==> src/rtl/discus_loader.sv <==
// Host byte-stream to snoop-port sequencer: P/M burst writes, R burst reads.
// Optional feature: define DISCUS_LOADER_CKSUM_EN to return a mod-256 payload sum after write bursts.
module discus_loader #(
  parameter logic [7:0] OP_PROG = 8'h50,
  parameter logic [7:0] OP_MEM  = 8'h4D,
  parameter logic [7:0] OP_READ = 8'h52
) (
  input  logic       clk,
  input  logic       rst,
  input  logic [7:0] rx_data,
  input  logic       rx_valid,
  output logic       rx_ready,
  output logic [7:0] tx_data,
  output logic       tx_valid,
  input  logic       tx_ready,
  output logic [7:0] snoopa,
  output logic [7:0] snoopd,
  output logic       snoopm,
  output logic       snoopp,
  input  logic [7:0] snoopq,
  output logic       busy,
  output logic [7:0] err_count
);

  typedef enum logic [2:0] {
    S_IDLE, S_ADDR, S_COUNT, S_WDATA, S_RADDR, S_RWAIT, S_RSEND, S_CKSUM
  } state_t;

  typedef enum logic [1:0] {K_PROG, K_MEM, K_READ} kind_t;

  state_t     state_q, state_d;
  kind_t      kind_q, kind_d;
  logic [7:0] addr_q, addr_d;
  logic [8:0] cnt_q, cnt_d;
  logic       rx_ready_q, rx_ready_d;
  logic [7:0] tx_data_q, tx_data_d;
  logic       tx_valid_q, tx_valid_d;
  logic [7:0] snoopa_q, snoopa_d;
  logic [7:0] snoopd_q, snoopd_d;
  logic       snoopm_q, snoopm_d;
  logic       snoopp_q, snoopp_d;
  logic       busy_q, busy_d;
  logic [7:0] err_q, err_d;
  logic       rx_fire, tx_fire;
`ifdef DISCUS_LOADER_CKSUM_EN
  logic [7:0] sum_q, sum_d;
`endif

  assign rx_fire = rx_valid && rx_ready_q;
  assign tx_fire = tx_valid_q && tx_ready;

  always_comb begin
    // NOTE: every signal gets a default before the case so no path infers a latch.
    state_d    = state_q;
    kind_d     = kind_q;
    addr_d     = addr_q;
    cnt_d      = cnt_q;
    tx_data_d  = tx_data_q;
    tx_valid_d = tx_valid_q;
    snoopa_d   = snoopa_q;
    snoopd_d   = snoopd_q;
    snoopm_d   = 1'b0;
    snoopp_d   = 1'b0;
    err_d      = err_q;
`ifdef DISCUS_LOADER_CKSUM_EN
    sum_d      = sum_q;
`endif

    case (state_q)
      S_IDLE: begin
        if (rx_fire) begin
          if (rx_data == OP_PROG) begin
            kind_d  = K_PROG;
            state_d = S_ADDR;
          end else if (rx_data == OP_MEM) begin
            kind_d  = K_MEM;
            state_d = S_ADDR;
          end else if (rx_data == OP_READ) begin
            kind_d  = K_READ;
            state_d = S_ADDR;
          end else if (err_q != 8'hFF) begin
            err_d = err_q + 8'd1;
          end
        end
      end
      S_ADDR: begin
        if (rx_fire) begin
          addr_d  = rx_data;
          state_d = S_COUNT;
        end
      end
      S_COUNT: begin
        if (rx_fire) begin
          cnt_d = (rx_data == 8'd0) ? 9'd256 : {1'b0, rx_data};
`ifdef DISCUS_LOADER_CKSUM_EN
          sum_d = 8'd0;
`endif
          if (kind_q == K_READ) begin
            // The address is presented while in RADDR so snoopq is valid in RWAIT.
            snoopa_d = addr_q;
            state_d  = S_RADDR;
          end else begin
            state_d = S_WDATA;
          end
        end
      end
      S_WDATA: begin
        if (rx_fire) begin
          snoopa_d = addr_q;
          snoopd_d = rx_data;
          snoopp_d = (kind_q == K_PROG);
          snoopm_d = (kind_q == K_MEM);
          addr_d   = addr_q + 8'd1;
          cnt_d    = cnt_q - 9'd1;
`ifdef DISCUS_LOADER_CKSUM_EN
          sum_d    = sum_q + rx_data;
`endif
          if (cnt_q == 9'd1) begin
`ifdef DISCUS_LOADER_CKSUM_EN
            tx_data_d  = sum_q + rx_data;
            tx_valid_d = 1'b1;
            state_d    = S_CKSUM;
`else
            state_d    = S_IDLE;
`endif
          end
        end
      end
      S_RADDR: state_d = S_RWAIT;
      S_RWAIT: begin
        tx_data_d  = snoopq;
        tx_valid_d = 1'b1;
        state_d    = S_RSEND;
      end
      S_RSEND: begin
        if (tx_fire) begin
          tx_valid_d = 1'b0;
          addr_d     = addr_q + 8'd1;
          cnt_d      = cnt_q - 9'd1;
          if (cnt_q == 9'd1) begin
            state_d = S_IDLE;
          end else begin
            snoopa_d = addr_q + 8'd1;
            state_d  = S_RADDR;
          end
        end
      end
      S_CKSUM: begin
        if (tx_fire) begin
          tx_valid_d = 1'b0;
          state_d    = S_IDLE;
        end
      end
      default: state_d = S_IDLE;
    endcase

    rx_ready_d = state_d inside {S_IDLE, S_ADDR, S_COUNT, S_WDATA};
    busy_d     = (state_d != S_IDLE);
  end

  always_ff @(posedge clk) begin
    // NOTE: non-blocking assignments so every register samples pre-edge values.
    if (rst) begin
      state_q    <= S_IDLE;
      kind_q     <= K_PROG;
      addr_q     <= 8'd0;
      cnt_q      <= 9'd0;
      rx_ready_q <= 1'b0;
      tx_data_q  <= 8'd0;
      tx_valid_q <= 1'b0;
      snoopa_q   <= 8'd0;
      snoopd_q   <= 8'd0;
      snoopm_q   <= 1'b0;
      snoopp_q   <= 1'b0;
      busy_q     <= 1'b0;
      err_q      <= 8'd0;
`ifdef DISCUS_LOADER_CKSUM_EN
      sum_q      <= 8'd0;
`endif
    end else begin
      state_q    <= state_d;
      kind_q     <= kind_d;
      addr_q     <= addr_d;
      cnt_q      <= cnt_d;
      rx_ready_q <= rx_ready_d;
      tx_data_q  <= tx_data_d;
      tx_valid_q <= tx_valid_d;
      snoopa_q   <= snoopa_d;
      snoopd_q   <= snoopd_d;
      snoopm_q   <= snoopm_d;
      snoopp_q   <= snoopp_d;
      busy_q     <= busy_d;
      err_q      <= err_d;
`ifdef DISCUS_LOADER_CKSUM_EN
      sum_q      <= sum_d;
`endif
    end
  end

  assign rx_ready  = rx_ready_q;
  assign tx_data   = tx_data_q;
  assign tx_valid  = tx_valid_q;
  assign snoopa    = snoopa_q;
  assign snoopd    = snoopd_q;
  assign snoopm    = snoopm_q;
  assign snoopp    = snoopp_q;
  assign busy      = busy_q;
  assign err_count = err_q;

endmodule
==> config.mk <==
export PLATFORM = ihp-sg13g2
export DESIGN_NAME = discus_loader
export DESIGN_NICKNAME = d
export VERILOG_FILES = /design/src/rtl/discus_loader.sv
export SDC_FILE = /design/constraint.sdc
export NUM_CORES = 1
export LEC_CHECK = 0
export BUFFER_PORTS_ARGS = -buffer_cell sg13g2_buf_2
export CAP_MARGIN = 0
export CORE_MARGIN = 25
export CORE_UTILIZATION = 62
export CTS_BUF_LIST = sg13g2_buf_4 sg13g2_buf_8 sg13g2_buf_16
export CTS_CLUSTER_SIZE = 5
export DETAILED_ROUTE_END_ITERATION = 8
export GPL_TIMING_DRIVEN = 0
export PLACE_DENSITY = 0.84
export SETUP_SLACK_MARGIN = 0.3
export SLEW_MARGIN = 20
export SYNTH_ARGS = -nofsm -noshare
export SYNTH_HDL_FRONTEND = slang
export SYNTH_SLANG_ARGS = --single-unit
export TNS_END_PERCENT = 50
==> constraint.sdc <==
create_clock -name clk -period 1.9 [get_ports clk]
set_clock_uncertainty 0.1 [all_clocks]
set_input_delay 0.19 -clock clk [delete_from_list [all_inputs] [get_ports clk]]
set_output_delay 0.19 -clock clk [all_outputs]
set_load 0.02 [all_outputs]
==> ihp-sg13g2_excerpts/config.mk <==
# Excerpt of ihp-sg13g2/config.mk
# A value set with ?= is a default, which the design's own settings replace.
export DONT_USE_CELLS += \
sg13g2_lgcp_1 \
sg13g2_sighold \
sg13g2_slgcp_1 \
sg13g2_dfrbp_2
export IO_PLACER_V ?= Metal2
export IO_PLACER_H ?= Metal3
export CORE_MARGIN ?= 17.5
export PLACE_DENSITY ?= 0.65
export MIN_ROUTING_LAYER    ?= Metal2
export MAX_ROUTING_LAYER    ?= Metal5
==> ihp-sg13g2_excerpts/tech.lef <==
# Excerpt of ihp-sg13g2/lef/sg13g2_tech.lef
LAYER Metal1
  TYPE ROUTING ;
  DIRECTION HORIZONTAL ;
  PITCH 0.42 ;
  WIDTH 0.16 ;
END Metal1
LAYER Metal2
  TYPE ROUTING ;
  DIRECTION VERTICAL ;
  PITCH 0.48 ;
  WIDTH 0.20 ;
END Metal2
LAYER Metal3
  TYPE ROUTING ;
  DIRECTION HORIZONTAL ;
  PITCH 0.42 ;
  WIDTH 0.20 ;
END Metal3
LAYER Metal4
  TYPE ROUTING ;
  DIRECTION VERTICAL ;
  PITCH 0.48 ;
  WIDTH 0.20 ;
END Metal4
LAYER Metal5
  TYPE ROUTING ;
  DIRECTION HORIZONTAL ;
  PITCH 0.42 ;
  WIDTH 0.20 ;
END Metal5
# Excerpt of ihp-sg13g2/lef/sg13g2_stdcell.lef
SITE CoreSite
  CLASS CORE ;
  SIZE 0.48 BY 3.78 ;
END CoreSite
==> ihp-sg13g2_excerpts/setRC.tcl <==
# Excerpt of ihp-sg13g2/setRC.tcl
# kohm/um and pF/um, for estimates until the routed wires are extracted.
set_layer_rc -layer Metal2 -resistance 2.53519E-03 -capacitance 1.69121E-04
set_layer_rc -layer Metal3 -resistance 1.54329E-03 -capacitance 1.82832E-04
set_layer_rc -layer Metal4 -resistance 6.31424E-04 -capacitance 1.66454E-04
set_layer_rc -layer Metal5 -resistance 6.84051E-04 -capacitance 8.57431E-05
set_wire_rc -signal -resistance 2.07259E-03 -capacitance 1.73072E-04
set_wire_rc -clock -resistance 2.48603E-03 -capacitance 1.44812E-04
==> ihp-sg13g2_excerpts/cells.lib <==
/* An excerpt, not the whole library; the values are those that the flow read. It holds, for a
   selection of cell families, the type with the most total area after synthesis (run 1). It also
   covers part of the worst setup path after synthesis (run 1). Delay tables are given for some arcs
   of that path. Where several tables fit an arc's edges, the slowest sets its delay; tables that
   set no delay on this path are left out. Other cells, attributes and tables are omitted. */
/* ihp-sg13g2/lib/sg13g2_stdcell_typ_1p20V_25C.lib */
library (sg13g2_stdcell_typ_1p20V_25C) {
  delay_model : table_lookup;
  capacitive_load_unit (1,pf);
  leakage_power_unit : "1pW";
  time_unit : "1ns";
  voltage_unit : "1V";
  input_threshold_pct_fall : 50;
  input_threshold_pct_rise : 50;
  nom_temperature : 25;
  nom_voltage : 1.2;
  output_threshold_pct_fall : 50;
  output_threshold_pct_rise : 50;
  slew_lower_threshold_pct_fall : 20;
  slew_lower_threshold_pct_rise : 20;
  slew_upper_threshold_pct_fall : 80;
  slew_upper_threshold_pct_rise : 80;
  operating_conditions (sg13g2_stdcell_typ_1p20V_25C) {
    process : 1;
    temperature : 25;
    voltage : 1.2;
  }
  lu_table_template (TIMING_DELAY_7x7ds1) {
    variable_1 : input_net_transition;
    variable_2 : total_output_net_capacitance;
  }
  cell (sg13g2_a21oi_1) {
    area : 9.072;
    cell_leakage_power : 114.477;
    pin (Y) {
      direction : "output";
      function : "!((A1*A2)+B1)";
    }
    pin (A1) {
      direction : "input";
      capacitance : 0.00301392;
    }
    pin (A2) {
      direction : "input";
      capacitance : 0.00304949;
    }
    pin (B1) {
      direction : "input";
      capacitance : 0.00287829;
    }
  }
  cell (sg13g2_a221oi_1) {
    area : 14.5152;
    pin (Y) {
      direction : "output";
      function : "!((A1*A2)+(B1*B2)+C1)";
      timing () {
        related_pin : "A2";
        timing_sense : negative_unate;
        timing_type : combinational;
        when : "(A1 * B1 * !B2 * !C1)";
        cell_rise (TIMING_DELAY_7x7ds1) {
          index_1 ("0.0186, 0.0966, 0.174, 0.3294, 0.6408, 1.263, 2.5074");
          index_2 ("0.001, 0.0234, 0.039, 0.0648, 0.108, 0.18, 0.3");
          values ( \
            "0.118621, 0.318279, 0.455509, 0.682144, 1.06126, 1.69295, 2.74547", \
            "0.148888, 0.349803, 0.48724, 0.714417, 1.09371, 1.72585, 2.77782", \
            "0.16945, 0.373222, 0.510878, 0.738071, 1.11769, 1.74922, 2.80309", \
            "0.200227, 0.415539, 0.554807, 0.782205, 1.16219, 1.79458, 2.84683", \
            "0.241427, 0.486626, 0.633852, 0.867223, 1.24912, 1.88153, 2.93511", \
            "0.2868, 0.592015, 0.759565, 1.01333, 1.41199, 2.05194, 3.10514", \
            "0.339234, 0.742133, 0.949066, 1.24206, 1.68704, 2.36914, 3.44898" \
          );
        }
      }
    }
    pin (A1) {
      direction : "input";
      capacitance : 0.00296655;
    }
    pin (A2) {
      direction : "input";
      capacitance : 0.00300247;
    }
    pin (B1) {
      direction : "input";
      capacitance : 0.00292453;
    }
    pin (B2) {
      direction : "input";
      capacitance : 0.00302059;
    }
    pin (C1) {
      direction : "input";
      capacitance : 0.0028559;
    }
  }
  cell (sg13g2_dfrbpq_1) {
    area : 48.9888;
    cell_leakage_power : 510.516;
    pin (Q) {
      direction : "output";
      function : "IQ";
      timing () {
        related_pin : "CLK";
        timing_sense : non_unate;
        timing_type : rising_edge;
        cell_fall (TIMING_DELAY_7x7ds1) {
          index_1 ("0.0186, 0.0966, 0.174, 0.3294, 0.6408, 1.263, 2.5074");
          index_2 ("0.001, 0.0234, 0.039, 0.0648, 0.108, 0.18, 0.3");
          values ( \
            "0.154285, 0.209118, 0.243731, 0.300859, 0.396453, 0.555453, 0.820278", \
            "0.191894, 0.246853, 0.281603, 0.338701, 0.434144, 0.593605, 0.857955", \
            "0.217177, 0.272107, 0.306819, 0.363899, 0.459339, 0.618299, 0.883161", \
            "0.253708, 0.308658, 0.343414, 0.400468, 0.495945, 0.654813, 0.919667", \
            "0.304544, 0.359502, 0.394272, 0.451322, 0.546755, 0.705678, 0.97054", \
            "0.373717, 0.428682, 0.463415, 0.520528, 0.615938, 0.774976, 1.03977", \
            "0.460282, 0.51517, 0.549932, 0.607023, 0.702482, 0.861511, 1.12629" \
          );
        }
      }
    }
    pin (CLK) {
      direction : "input";
      capacitance : 0.00276968;
    }
    pin (D) {
      direction : "input";
      capacitance : 0.00141962;
    }
    pin (RESET_B) {
      direction : "input";
      capacitance : 0.00508666;
    }
    ff (IQ,IQN) {
      clear : "RESET_B'";
      clocked_on : "CLK";
      next_state : "D";
    }
  }
  cell (sg13g2_nand2_1) {
    area : 7.2576;
    cell_leakage_power : 81.2456;
    pin (Y) {
      direction : "output";
      function : "!(A*B)";
    }
    pin (A) {
      direction : "input";
      capacitance : 0.00288593;
    }
    pin (B) {
      direction : "input";
      capacitance : 0.00297812;
    }
  }
}
== The excerpt's cells in the synthesized netlist (run 1) ==
{| class="wikitable"
|+ Cells by type
! cell !! number !! total area (um^2)
|-
| dfrbpq_1 || 59 || 2890.3
|-
| a21oi_1 || 52 || 471.7
|-
| nand2_1 || 51 || 370.1
|-
| a221oi_1 || 2 || 29.0
|-
| other types (32) || 238 || 2402.1
|-
| total || 402 || 6163.4
|}

== Slew, load and delay along the worst setup path after synthesis (run 1) ==
Ideal clock, no wire load.

* Path kind: register to register
* Clock arrival at the launching flip-flop: 0.0000 ns

{| class="wikitable"
|+ Arcs
! cell !! timing arc !! edges !! slew at the input (ns) !! fanout !! load capacitance (pF) !! arc delay (ns) !! output arrival (ns)
|-
| dfrbpq_1 || CLK -> Q || rise -> fall || 0.0000 || 1 || 0.0084 || 0.1635 || 0.1635
|-
| buf_8 || A -> X || fall -> fall || 0.0358 || 8 || 0.0244 || 0.0795 || 0.2430
|-
| nand3b_1 || A_N -> Y || fall -> fall || 0.0253 || 1 || 0.0036 || 0.0945 || 0.3375
|-
| buf_4 || A -> X || fall -> fall || 0.0640 || 9 || 0.0269 || 0.1023 || 0.4398
|-
| a21o_1 || B1 -> X || fall -> fall || 0.0365 || 1 || 0.0030 || 0.1032 || 0.5431
|-
| a221oi_1 || A2 -> Y || fall -> rise || 0.0279 || 1 || 0.0039 || 0.1477 || 0.6908
|-
| buf_4 || A -> X || rise -> rise || 0.1182 || 7 || 0.0326 || 0.1472 || 0.8380
|-
| buf_16 || A -> X || rise -> rise || 0.0526 || 10 || 0.0531 || 0.0828 || 0.9208
|-
| o21ai_1 || A2 -> Y || rise -> fall || 0.0286 || 1 || 0.0055 || 0.0615 || 0.9823
|-
| a21oi_2 || B1 -> Y || fall -> rise || 0.0600 || 1 || 0.0014 || 0.0552 || 1.0376
|}

* Arrival time: 1.0376 ns
* Data required time: 1.6780 ns
* Setup slack: 0.6405 ns

==> summary.txt, run 1 <==
Synthesis
  – Synthesized cell area: 0.00616 mm2
  – Synth warn: 1
  – Largest family of logic cells by synthesized area: simple AND/OR/NAND/NOR gates
  – Syn Area/Cell: 15.3 um2
  – Cells after Synth: 402
  – XOR/XNOR Fraction of Synth Area: 2.36%
  – Synthesized flop and latch total: 59
  – Top cell type's share of synthesized area: 46.9%
  – Compound-gate portion of the synthesized area: 15.8%
  – Top cells by area, synth: dfrbpq_1, a21oi_1, nand2_1
  – Leading area contributor after synthesis: dfrbpq_1
  – Mux cell area share after synthesis: 0.294%
  – Distinct cells, synth: 36
  – Sequential share of the synthesized area: 46.9%
  – Simple-gate area share of the yosys netlist: 29.7%

Timing
  – Pins over their fanout limit: 1
  – Maximum clock rate: 0.625 GHz
  – Pins over their slew limit: 0
  – Crit path time final: 1.60 ns
  – Endpoints failing setup: 0
  – Slew HR: 79.0%
  – Final Hold Fails: 0
  – Crit share post-route: 84.3%
  – Slew @ Worst Pin: 0.526 ns
  – Setup TNS: 0 ns
  – Unrepaired setup endpoints after global routing: yes

Die
  – Die height: 150 um
  – Die footprint: 0.0224 mm2
  – Chip width: 150 um
  – Starting Density: 66.0%
  – Tap cells: 0
  – I/O Pins: 57
  – CORE AREA: 0.00934 mm2
  – Core Rows: 25

Finish
  – Synthesis-to-layout area growth: 37.8%
  – Fin util: 90.9%
  – Final nets: 606
  – Register Area: 0.00289 mm2
  – Antenna diodes: 0
  – FILL cells: 273
  – Share of post-route cells with drive strength above 1: 18.7%
  – Post-route cell area: 0.00849 mm2
  – Multi-input gate area: 0.00298 mm2

Global route
  – Number of global-route vias before repair: 3530
  – Antenna violations before repair: 0
  – First-pass GRT wire length: 24200 um
  – Global Route Usage Sum: 9.87%
  – Largest net degree at the start of global routing: 17
  – GR Overflow Total: 0

Clock tree
  – Skew-Pair Late Insertion Delay: 0.45 ns
  – H-tree depth: 4
  – CTS sink count: 59
  – Clock-pin slew on the worst setup and hold paths: 0.03 ns
  – Clk root buf: buf_4
  – Longest Clk Path Bufs: 2
  – CTS tree: done
  – Total CTS buffers: 17

Detailed routing
  – Vias/cell: 6.30
  – Total Wirelength: 16200 um
  – Metal4 WL: 1710 um
  – Drt wl/cell: 27.5 um
  – DR vias: 3712
  – DR pass1 iterations: 5
  – Metal2 Routed Length: 8400 um
  – Detail Route Metal3 WL: 6050 um
  – Antenna Nets Post-Route: 0
  – DRT iter0 DRCs: 435
  – DRC: 0

Worst setup path
  – Critical Path RT: 2.13 ns
  – Crit path kind: flip-flop to flip-flop
  – Startpoint types: flip-flop
  – Critical path arrival: 1.84 ns
  – Crit end category: flip-flop
  – Critical Path Fanout Max: 6

Power and ir drop
  – Peak supply drop: 6.04 mV
  – Power Density: 420 mW/mm2
  – LEAKAGE: 131 nW

Status
  – Status: finished with violations
  – Failing checks: max-fanout violations

Placement
  – I/O Buffers: 56
  – Placed wire-length estimate: 10600 um
  – Dpl cell area: 0.00724 mm2
  – GP Congestion: 0.500

Hold path
  – Worst hold path type: primary input to flip-flop

Flow run
  – Max Cap Viol: 0
-- worst paths after layout --
path | from | to | slack (ns) | cells after the start
hold reg to reg | kind_q[0]$_SDFFE_PP0P_ | snoopp$_SDFF_PP0_ | 0.20 | 1
setup / recovery | state_q[2]$_SDFF_PP0_ | snoopa[7]$_SDFFE_PP0P_ | 0.30 | 11
setup reg to reg | state_q[2]$_SDFF_PP0_ | snoopa[7]$_SDFFE_PP0P_ | 0.30 | 11
hold / removal | rx_valid | state_q[1]$_SDFF_PP0_ | 0.05 | 4
-- layout by cell type, fill, tap and decap left out, types with 7 or more instances in the layout --
cell and count:
buf_2 62, tiehi 59, dfrbpq_1 58, a21oi_1 52
nand2_1 50, buf_1 41, o21ai_1 36, nor2_1 30
and2_1 23, buf_16 18, dlygate4sd3_1 18, nor3_1 17
inv_1 13, nand2b_1 11, nand4_1 8, nand3_1 8
nor4_1 8, buf_4 7
-- critical path, cell delays in order, from the launching register on --
cell      delay, ns
dfrbpq_2       0.19
buf_8          0.08
nand3b_1       0.11
buf_4          0.10
buf_8          0.08
a21o_1         0.10
a221oi_1       0.25
buf_4          0.18
buf_16         0.08
buf_1          0.08
o21ai_1        0.08
a21oi_2        0.07
-- repair_timing --
item                                    CTS  global route
cloned                                    0             0
pin swaps                                 1             3
gates resized for setup                   6            14
endpoints found under the hold margin    32             0
endpoints found under the setup margin   13            23
setup buffers                             1            11
hold buffers                             18             0
-- flip-flops by register name (all words and copies together), names as in the netlist --
name / flops
addr_q: 8
busy: 1
cnt_q: 9
err_count: 8
kind_q: 2
rx_ready: 1
snoopa: 8
snoopd: 8
snoopm: 1
snoopp: 1
state_q: 3
tx_data: 8
tx_valid: 1
-- Yosys cell counts --
cell / number
nand2b_1: 11
tiehi: 1
nor2_2: 6
a221oi_1: 2
buf_8: 1
inv_1: 8
nor3_1: 17
or3_1: 4
o21ai_1: 36
nand3b_1: 3
and2_1: 23
nand3_1: 8
and3_1: 4
nand2_1: 51
or4_1: 1
nor4_2: 3
nand4_1: 8
buf_1: 17
mux2_1: 1
buf_4: 3
xnor2_1: 6
a21oi_1: 52
a21oi_2: 2
a21o_1: 6
xor2_1: 4
a22oi_1: 4
nor2b_1: 4
nor2_1: 30
dfrbpq_1: 59
and4_1: 3
buf_2: 2
buf_16: 1
nor4_1: 9
or2_1: 5
nor3_2: 6
nor2b_2: 1
-- layer usage --
layer | share of wire, % | GRT usage [%]
Metal4 | 11 | 0.894
Metal5 | 0.34 | 0
Metal2 | 52 | 27.3
Metal3 | 37 | 13.1
-- area by class of cell --
type,count,share of cell area (%)
tie cells,59,5.04
clock inverters,5,0.320
flip-flops and latches,59,34.1
clock buffers,17,8.72
multi-input cells,310,35.1
repair buffers,107,13.2
plain buffers,24,2.99
inverters,8,0.513
-- power by group --
| group | switching, mW | internal [mW] |
|---|---|---|
| clock network | 0.472 | 1.29 |
| logic | 0.0683 | 0.0476 |
| registers | 0.00290 | 1.68 |
-- kinds of logic (layout without fill, tap and decap cells) --
kind of cell | Yosys count | in the layout
compound gates | 102 | 102
xor+xnor | 10 | 10
buf+inv | 32 | 161
flops | 59 | 59
mux | 1 | 1
other cells | 1 | 59
simple gates | 197 | 197
-- metrics by stage --
stage               worst slack, ns  hold WS [ns]  total power, mW  instances
finish                        0.299        0.0494             3.57        589
global route                  0.247        0.0366             3.65        589
CTS                           0.316        0.0186             3.57        578
detailed placement           0.0658         0.191             1.78        537
global placement              0.494         0.180             1.78        516
floorplan                     0.641         0.166             1.74        460
Power figures use the tool's default switching activity.
==> run 2: changes to the inputs <==
- ABC_AREA: not set -> 1
- CORE_UTILIZATION: 62 -> 52
- PLACE_DENSITY: 0.84 -> 0.74
- clock period: 1.9 -> 1.3 ns (I/O delays scaled with it)
==> run 2 against run 1 <==
Compared with the run above:
- largest power group unchanged
- worst hold slack worse by 0.094 ns
- non-clock buffer count is 62 higher
- sequential share of layout area is 4.3 points lower
- highest routed layer unchanged
- flip-flop and latch count stayed put
- the flow finishes with violations (negative hold slack, max-fanout violations, negative setup slack)
- cell area is 15% higher
- global-route usage is 1.6 points lower
- critical endpoint is now snoopa[1]$_SDFFE_PP0P_
- sequential power is 46% higher
==> summary.txt, run 2 <==
Status
  – Status: finished with violations
  – Failing checks: negative hold slack, max-fanout violations, negative setup slack

Timing
  – Slew @ Worst Pin: 0.332 ns (-0.195 ns)
  – WHS: -0.0449 ns (-0.0943 ns)
  – Slew HR: 86.8% (+7.8 points)
  – Crit path time final: 1.46 ns (-0.143 ns)
  – Endpoints failing setup: 25 (+25)
  – Final Hold Fails: 1 (+1)
  – Pins over their slew limit: 0 (unchanged)
  – Final worst slack: -0.158 ns (-0.457 ns)
  – Crit share post-route: 112% (+28 points)
  – Maximum clock rate: 0.686 GHz (+9.8%)
  – Unrepaired setup endpoints after global routing: yes
  – Pins over their fanout limit: 1 (unchanged)

Clock tree
  – H-tree depth: 4 (unchanged)
  – Clk root buf: buf_4
  – CTS sink count: 59 (unchanged)
  – Skew-Pair Late Insertion Delay: 0.47 ns (+0.02 ns)
  – Clock-pin slew on the worst setup and hold paths: 0.03 ns (about the same)
  – CTS tree: done
  – Total CTS buffers: 17 (unchanged)
  – Longest Clk Path Bufs: 2 (unchanged)
  – Hold Buf Count CTS: 17 (-1)

Synthesis
  – Top cells by area, synth: dfrbpq_1, a21oi_1, nand2_1
  – Syn Area/Cell: 13.7 um2 (-11%)
  – Synth cell count leaders: nand2_1, nor2_1, dfrbpq_1
  – Synth warn: 1 (unchanged)
  – Synthesized flop and latch total: 59 (unchanged)
  – Top FF cell, synth: dfrbpq_1
  – Sequential share of the synthesized area: 47.7% (+0.81 points)
  – Distinct cells, synth: 27 (-25%)
  – Synthesized cell area: 0.00606 mm2 (-1.7%)
  – Top cell type's share of synthesized area: 47.7% (+0.81 points)
  – Top-count cell post-synth: nand2_1
  – Leading area contributor after synthesis: dfrbpq_1
  – Cells after Synth: 442 (+10%)

Finish
  – Synthesis-to-layout area growth: 61.3%
  – Antenna diodes: 0 (unchanged)
  – FILL cells: 362 (+33%)
  – Fin util: 86.3% (-4.6 points)
  – Flip-flop count of the largest register after layout: 9 (unchanged)
  – Top reg by flops: cnt_q
  – Share of post-route cells with drive strength above 1: 29.3% (+11 points)
  – Final nets: 717 (+18%)
  – Commonest non-fill, non-tap cells in the layout: buf_1, buf_2, inv_1, tiehi, dfrbpq_1
  – Most common cell after layout, fill and taps aside: buf_1

Worst setup path
  – Startpoint types: flip-flop
  – Critical Path Fanout Max: 8 (+2)
  – Worst path max stage delay: 0.18 ns (-0.07 ns)
  – Cell breakdown of the critical path: buf_8 -> buf_16 -> nand2_2 -> nor2_2 -> nand2_2 -> nand2_2 -> nor2b_2 -> nand3_1 -> buf_2 -> buf_8 -> buf_1 -> nor2_2 -> nor3_2
  – Worst R2R Path Depth: 13 (+2)
  – Critical Path Most Common Cell: nand2_2
  – Critical Path RT: 1.53 ns (-0.60 ns)
  – FF-to-FF End: snoopa[1]$_SDFFE_PP0P_
  – Critical path arrival: 1.69 ns (-0.15 ns)
  – Worst Setup SP: state_q[2]$_SDFF_PP0_
  – Worst reg2reg startpoint: state_q[2]$_SDFF_PP0_
  – Crit end category: flip-flop
  – Slowest cell on crit path: dfrbpq_1
  – Crit path kind: flip-flop to flip-flop
  – R2r setup slk: -0.16 ns (-0.46 ns)

Global route
  – Largest net degree at the start of global routing: 17 (unchanged)
  – First-pass GRT wire length: 23100 um (-4.5%)
  – Global Route Usage Sum: 8.31% (-1.6 points)
  – GR Overflow Total: 0 (unchanged)
  – Number of global-route vias before repair: 3573 (+1.2%)
  – Antenna violations before repair: 0 (unchanged)

Detailed routing
  – DRC: 0 (unchanged)
  – Total Wirelength: 17700 um (+8.9%)
  – Vias/cell: 5.73 (-9.1%)
  – DR vias: 4069 (+9.6%)
  – Drt wl/cell: 24.9 um (-9.6%)
  – Antenna Nets Post-Route: 0 (unchanged)
  – DRT iter0 DRCs: 412 (-5.3%)
  – DR pass1 iterations: 4 (-1)

Hold path
  – Worst hold path type: primary input to flip-flop
  – Hold path depth: 6 (+2)
  – Hold endpoint: kind_q[0]$_SDFFE_PP0P_
  – Hold path startpoint: rx_data[6]

Placement
  – GP Congestion: 0.495 (-1.1%)
  – Placed wire-length estimate: 9960 um (-6.2%)
  – I/O Buffers: 55 (-1.8%)

Power and ir drop
  – Power Density: 544 mW/mm2 (+30%)
  – LEAKAGE: 199 nW (+52%)
  – Peak supply drop: 9.66 mV (+60%)

Die
  – Starting Density: 53.5% (-12 points)
  – Die height: 158 um (+5.5%)
  – Chip width: 158 um (+5.5%)
  – Core Rows: 28 (+12%)
  – Tap cells: 0 (unchanged)
  – CORE AREA: 0.0113 mm2 (+21%)
  – I/O Pins: 57 (unchanged)
  – Die footprint: 0.0249 mm2 (+11%)

Flow run
  – Max Cap Viol: 0 (unchanged)
[run 2: changes by cell type after synthesis, sizes merged, moves of 9 or more]
cell / change
nand2: +21
inv: +48
nor2: +30
buf: -9
and2: -23
nand3: +11
nor4: -9
[run 2: worst max path at each step]
stage	end	depth (start not counted)	slack, ns
finish	snoopa[1]$_SDFFE_PP0P_	13	-0.16
global route	snoopa[3]$_SDFFE_PP0P_	12	-0.22
CTS	addr_q[6]$_SDFFE_PP0P_	12	0.009
detailed placement	addr_q[5]$_SDFFE_PP0P_	12	-0.40
global placement	addr_q[5]$_SDFFE_PP0P_	8	-0.08
floorplan	addr_q[0]$_SDFFE_PP0P_	8	0.15
[run 2: kinds of logic after synthesis]
kind of cell | Yosys count | synth area share, %
and+or+nand+nor | 200 | 26.5
AOI/OAI and AO/OA | 100 | 15.2
buffers and inverters | 71 | 7.88
DFF | 59 | 47.7
xor gates and xnor gates | 11 | 2.64
other | 1 | 0.120
[run 2: cell type report]
cell class	instances	area (um2)	share of cell area, %
flip-flops and latches	59	2900	29.7
clock buffers	17	740	7.58
repair buffers	178	2040	20.9
clock inverters	15	81.6	0.835
inverters	56	336	3.43
plain buffers	15	247	2.53
multi-input cells	311	2990	30.6
tie cells	59	428	4.38
[run 2: per-stage QoR]
stage / cells / setup slack (ns) / setup TNS, ns / area, um2 / power [mW]
after floorplan: 500 / 0.146 / 0 / 6530 / 2.57
after global placement: 555 / -0.0839 / -0.605 / 7030 / 2.61
after detailed placement: 573 / -0.400 / -7.83 / 7160 / 2.62
after CTS: 663 / 0.00861 / 0 / 9020 / 5.31
after global routing: 710 / -0.218 / -4.29 / 9770 / 5.47
final: 710 / -0.158 / -1.90 / 9770 / 5.32
[run 2: report_power, final]
part / switching (mW) / internal [mW]
sequential: 0.00370 / 2.46
combinational: 0.118 / 0.0790
clock: 0.739 / 1.91
total: 0.861 / 4.46
[run 2: per-layer routing]
metal	up-vias	GRT usage, %	share of wire (%)	wire length (um)
Metal5	-	0	0.18	31
Metal4	4	0.541	9.6	1690
Metal3	247	11.7	39	6910
Metal2	1873	22.4	51	9030
Metal1	1945	-	-	-
[run 2: what timing repair did]
| action | CTS | global route |
|---|---|---|
| gates resized for setup | 79 | 66 |
| endpoints found under the setup margin | 74 | 94 |
| setup buffers | 41 | 47 |
| pin swaps | 20 | 35 |
| hold endpoints to repair | 40 | 3 |
[run 2: critical path, delay by kind of cell, from the launching register on]
family / cells / cell delay (ns)
buffers and inverters: 5 / 0.44
flip-flops: 1 / 0.18
AND/OR/NAND/NOR: 8 / 0.59
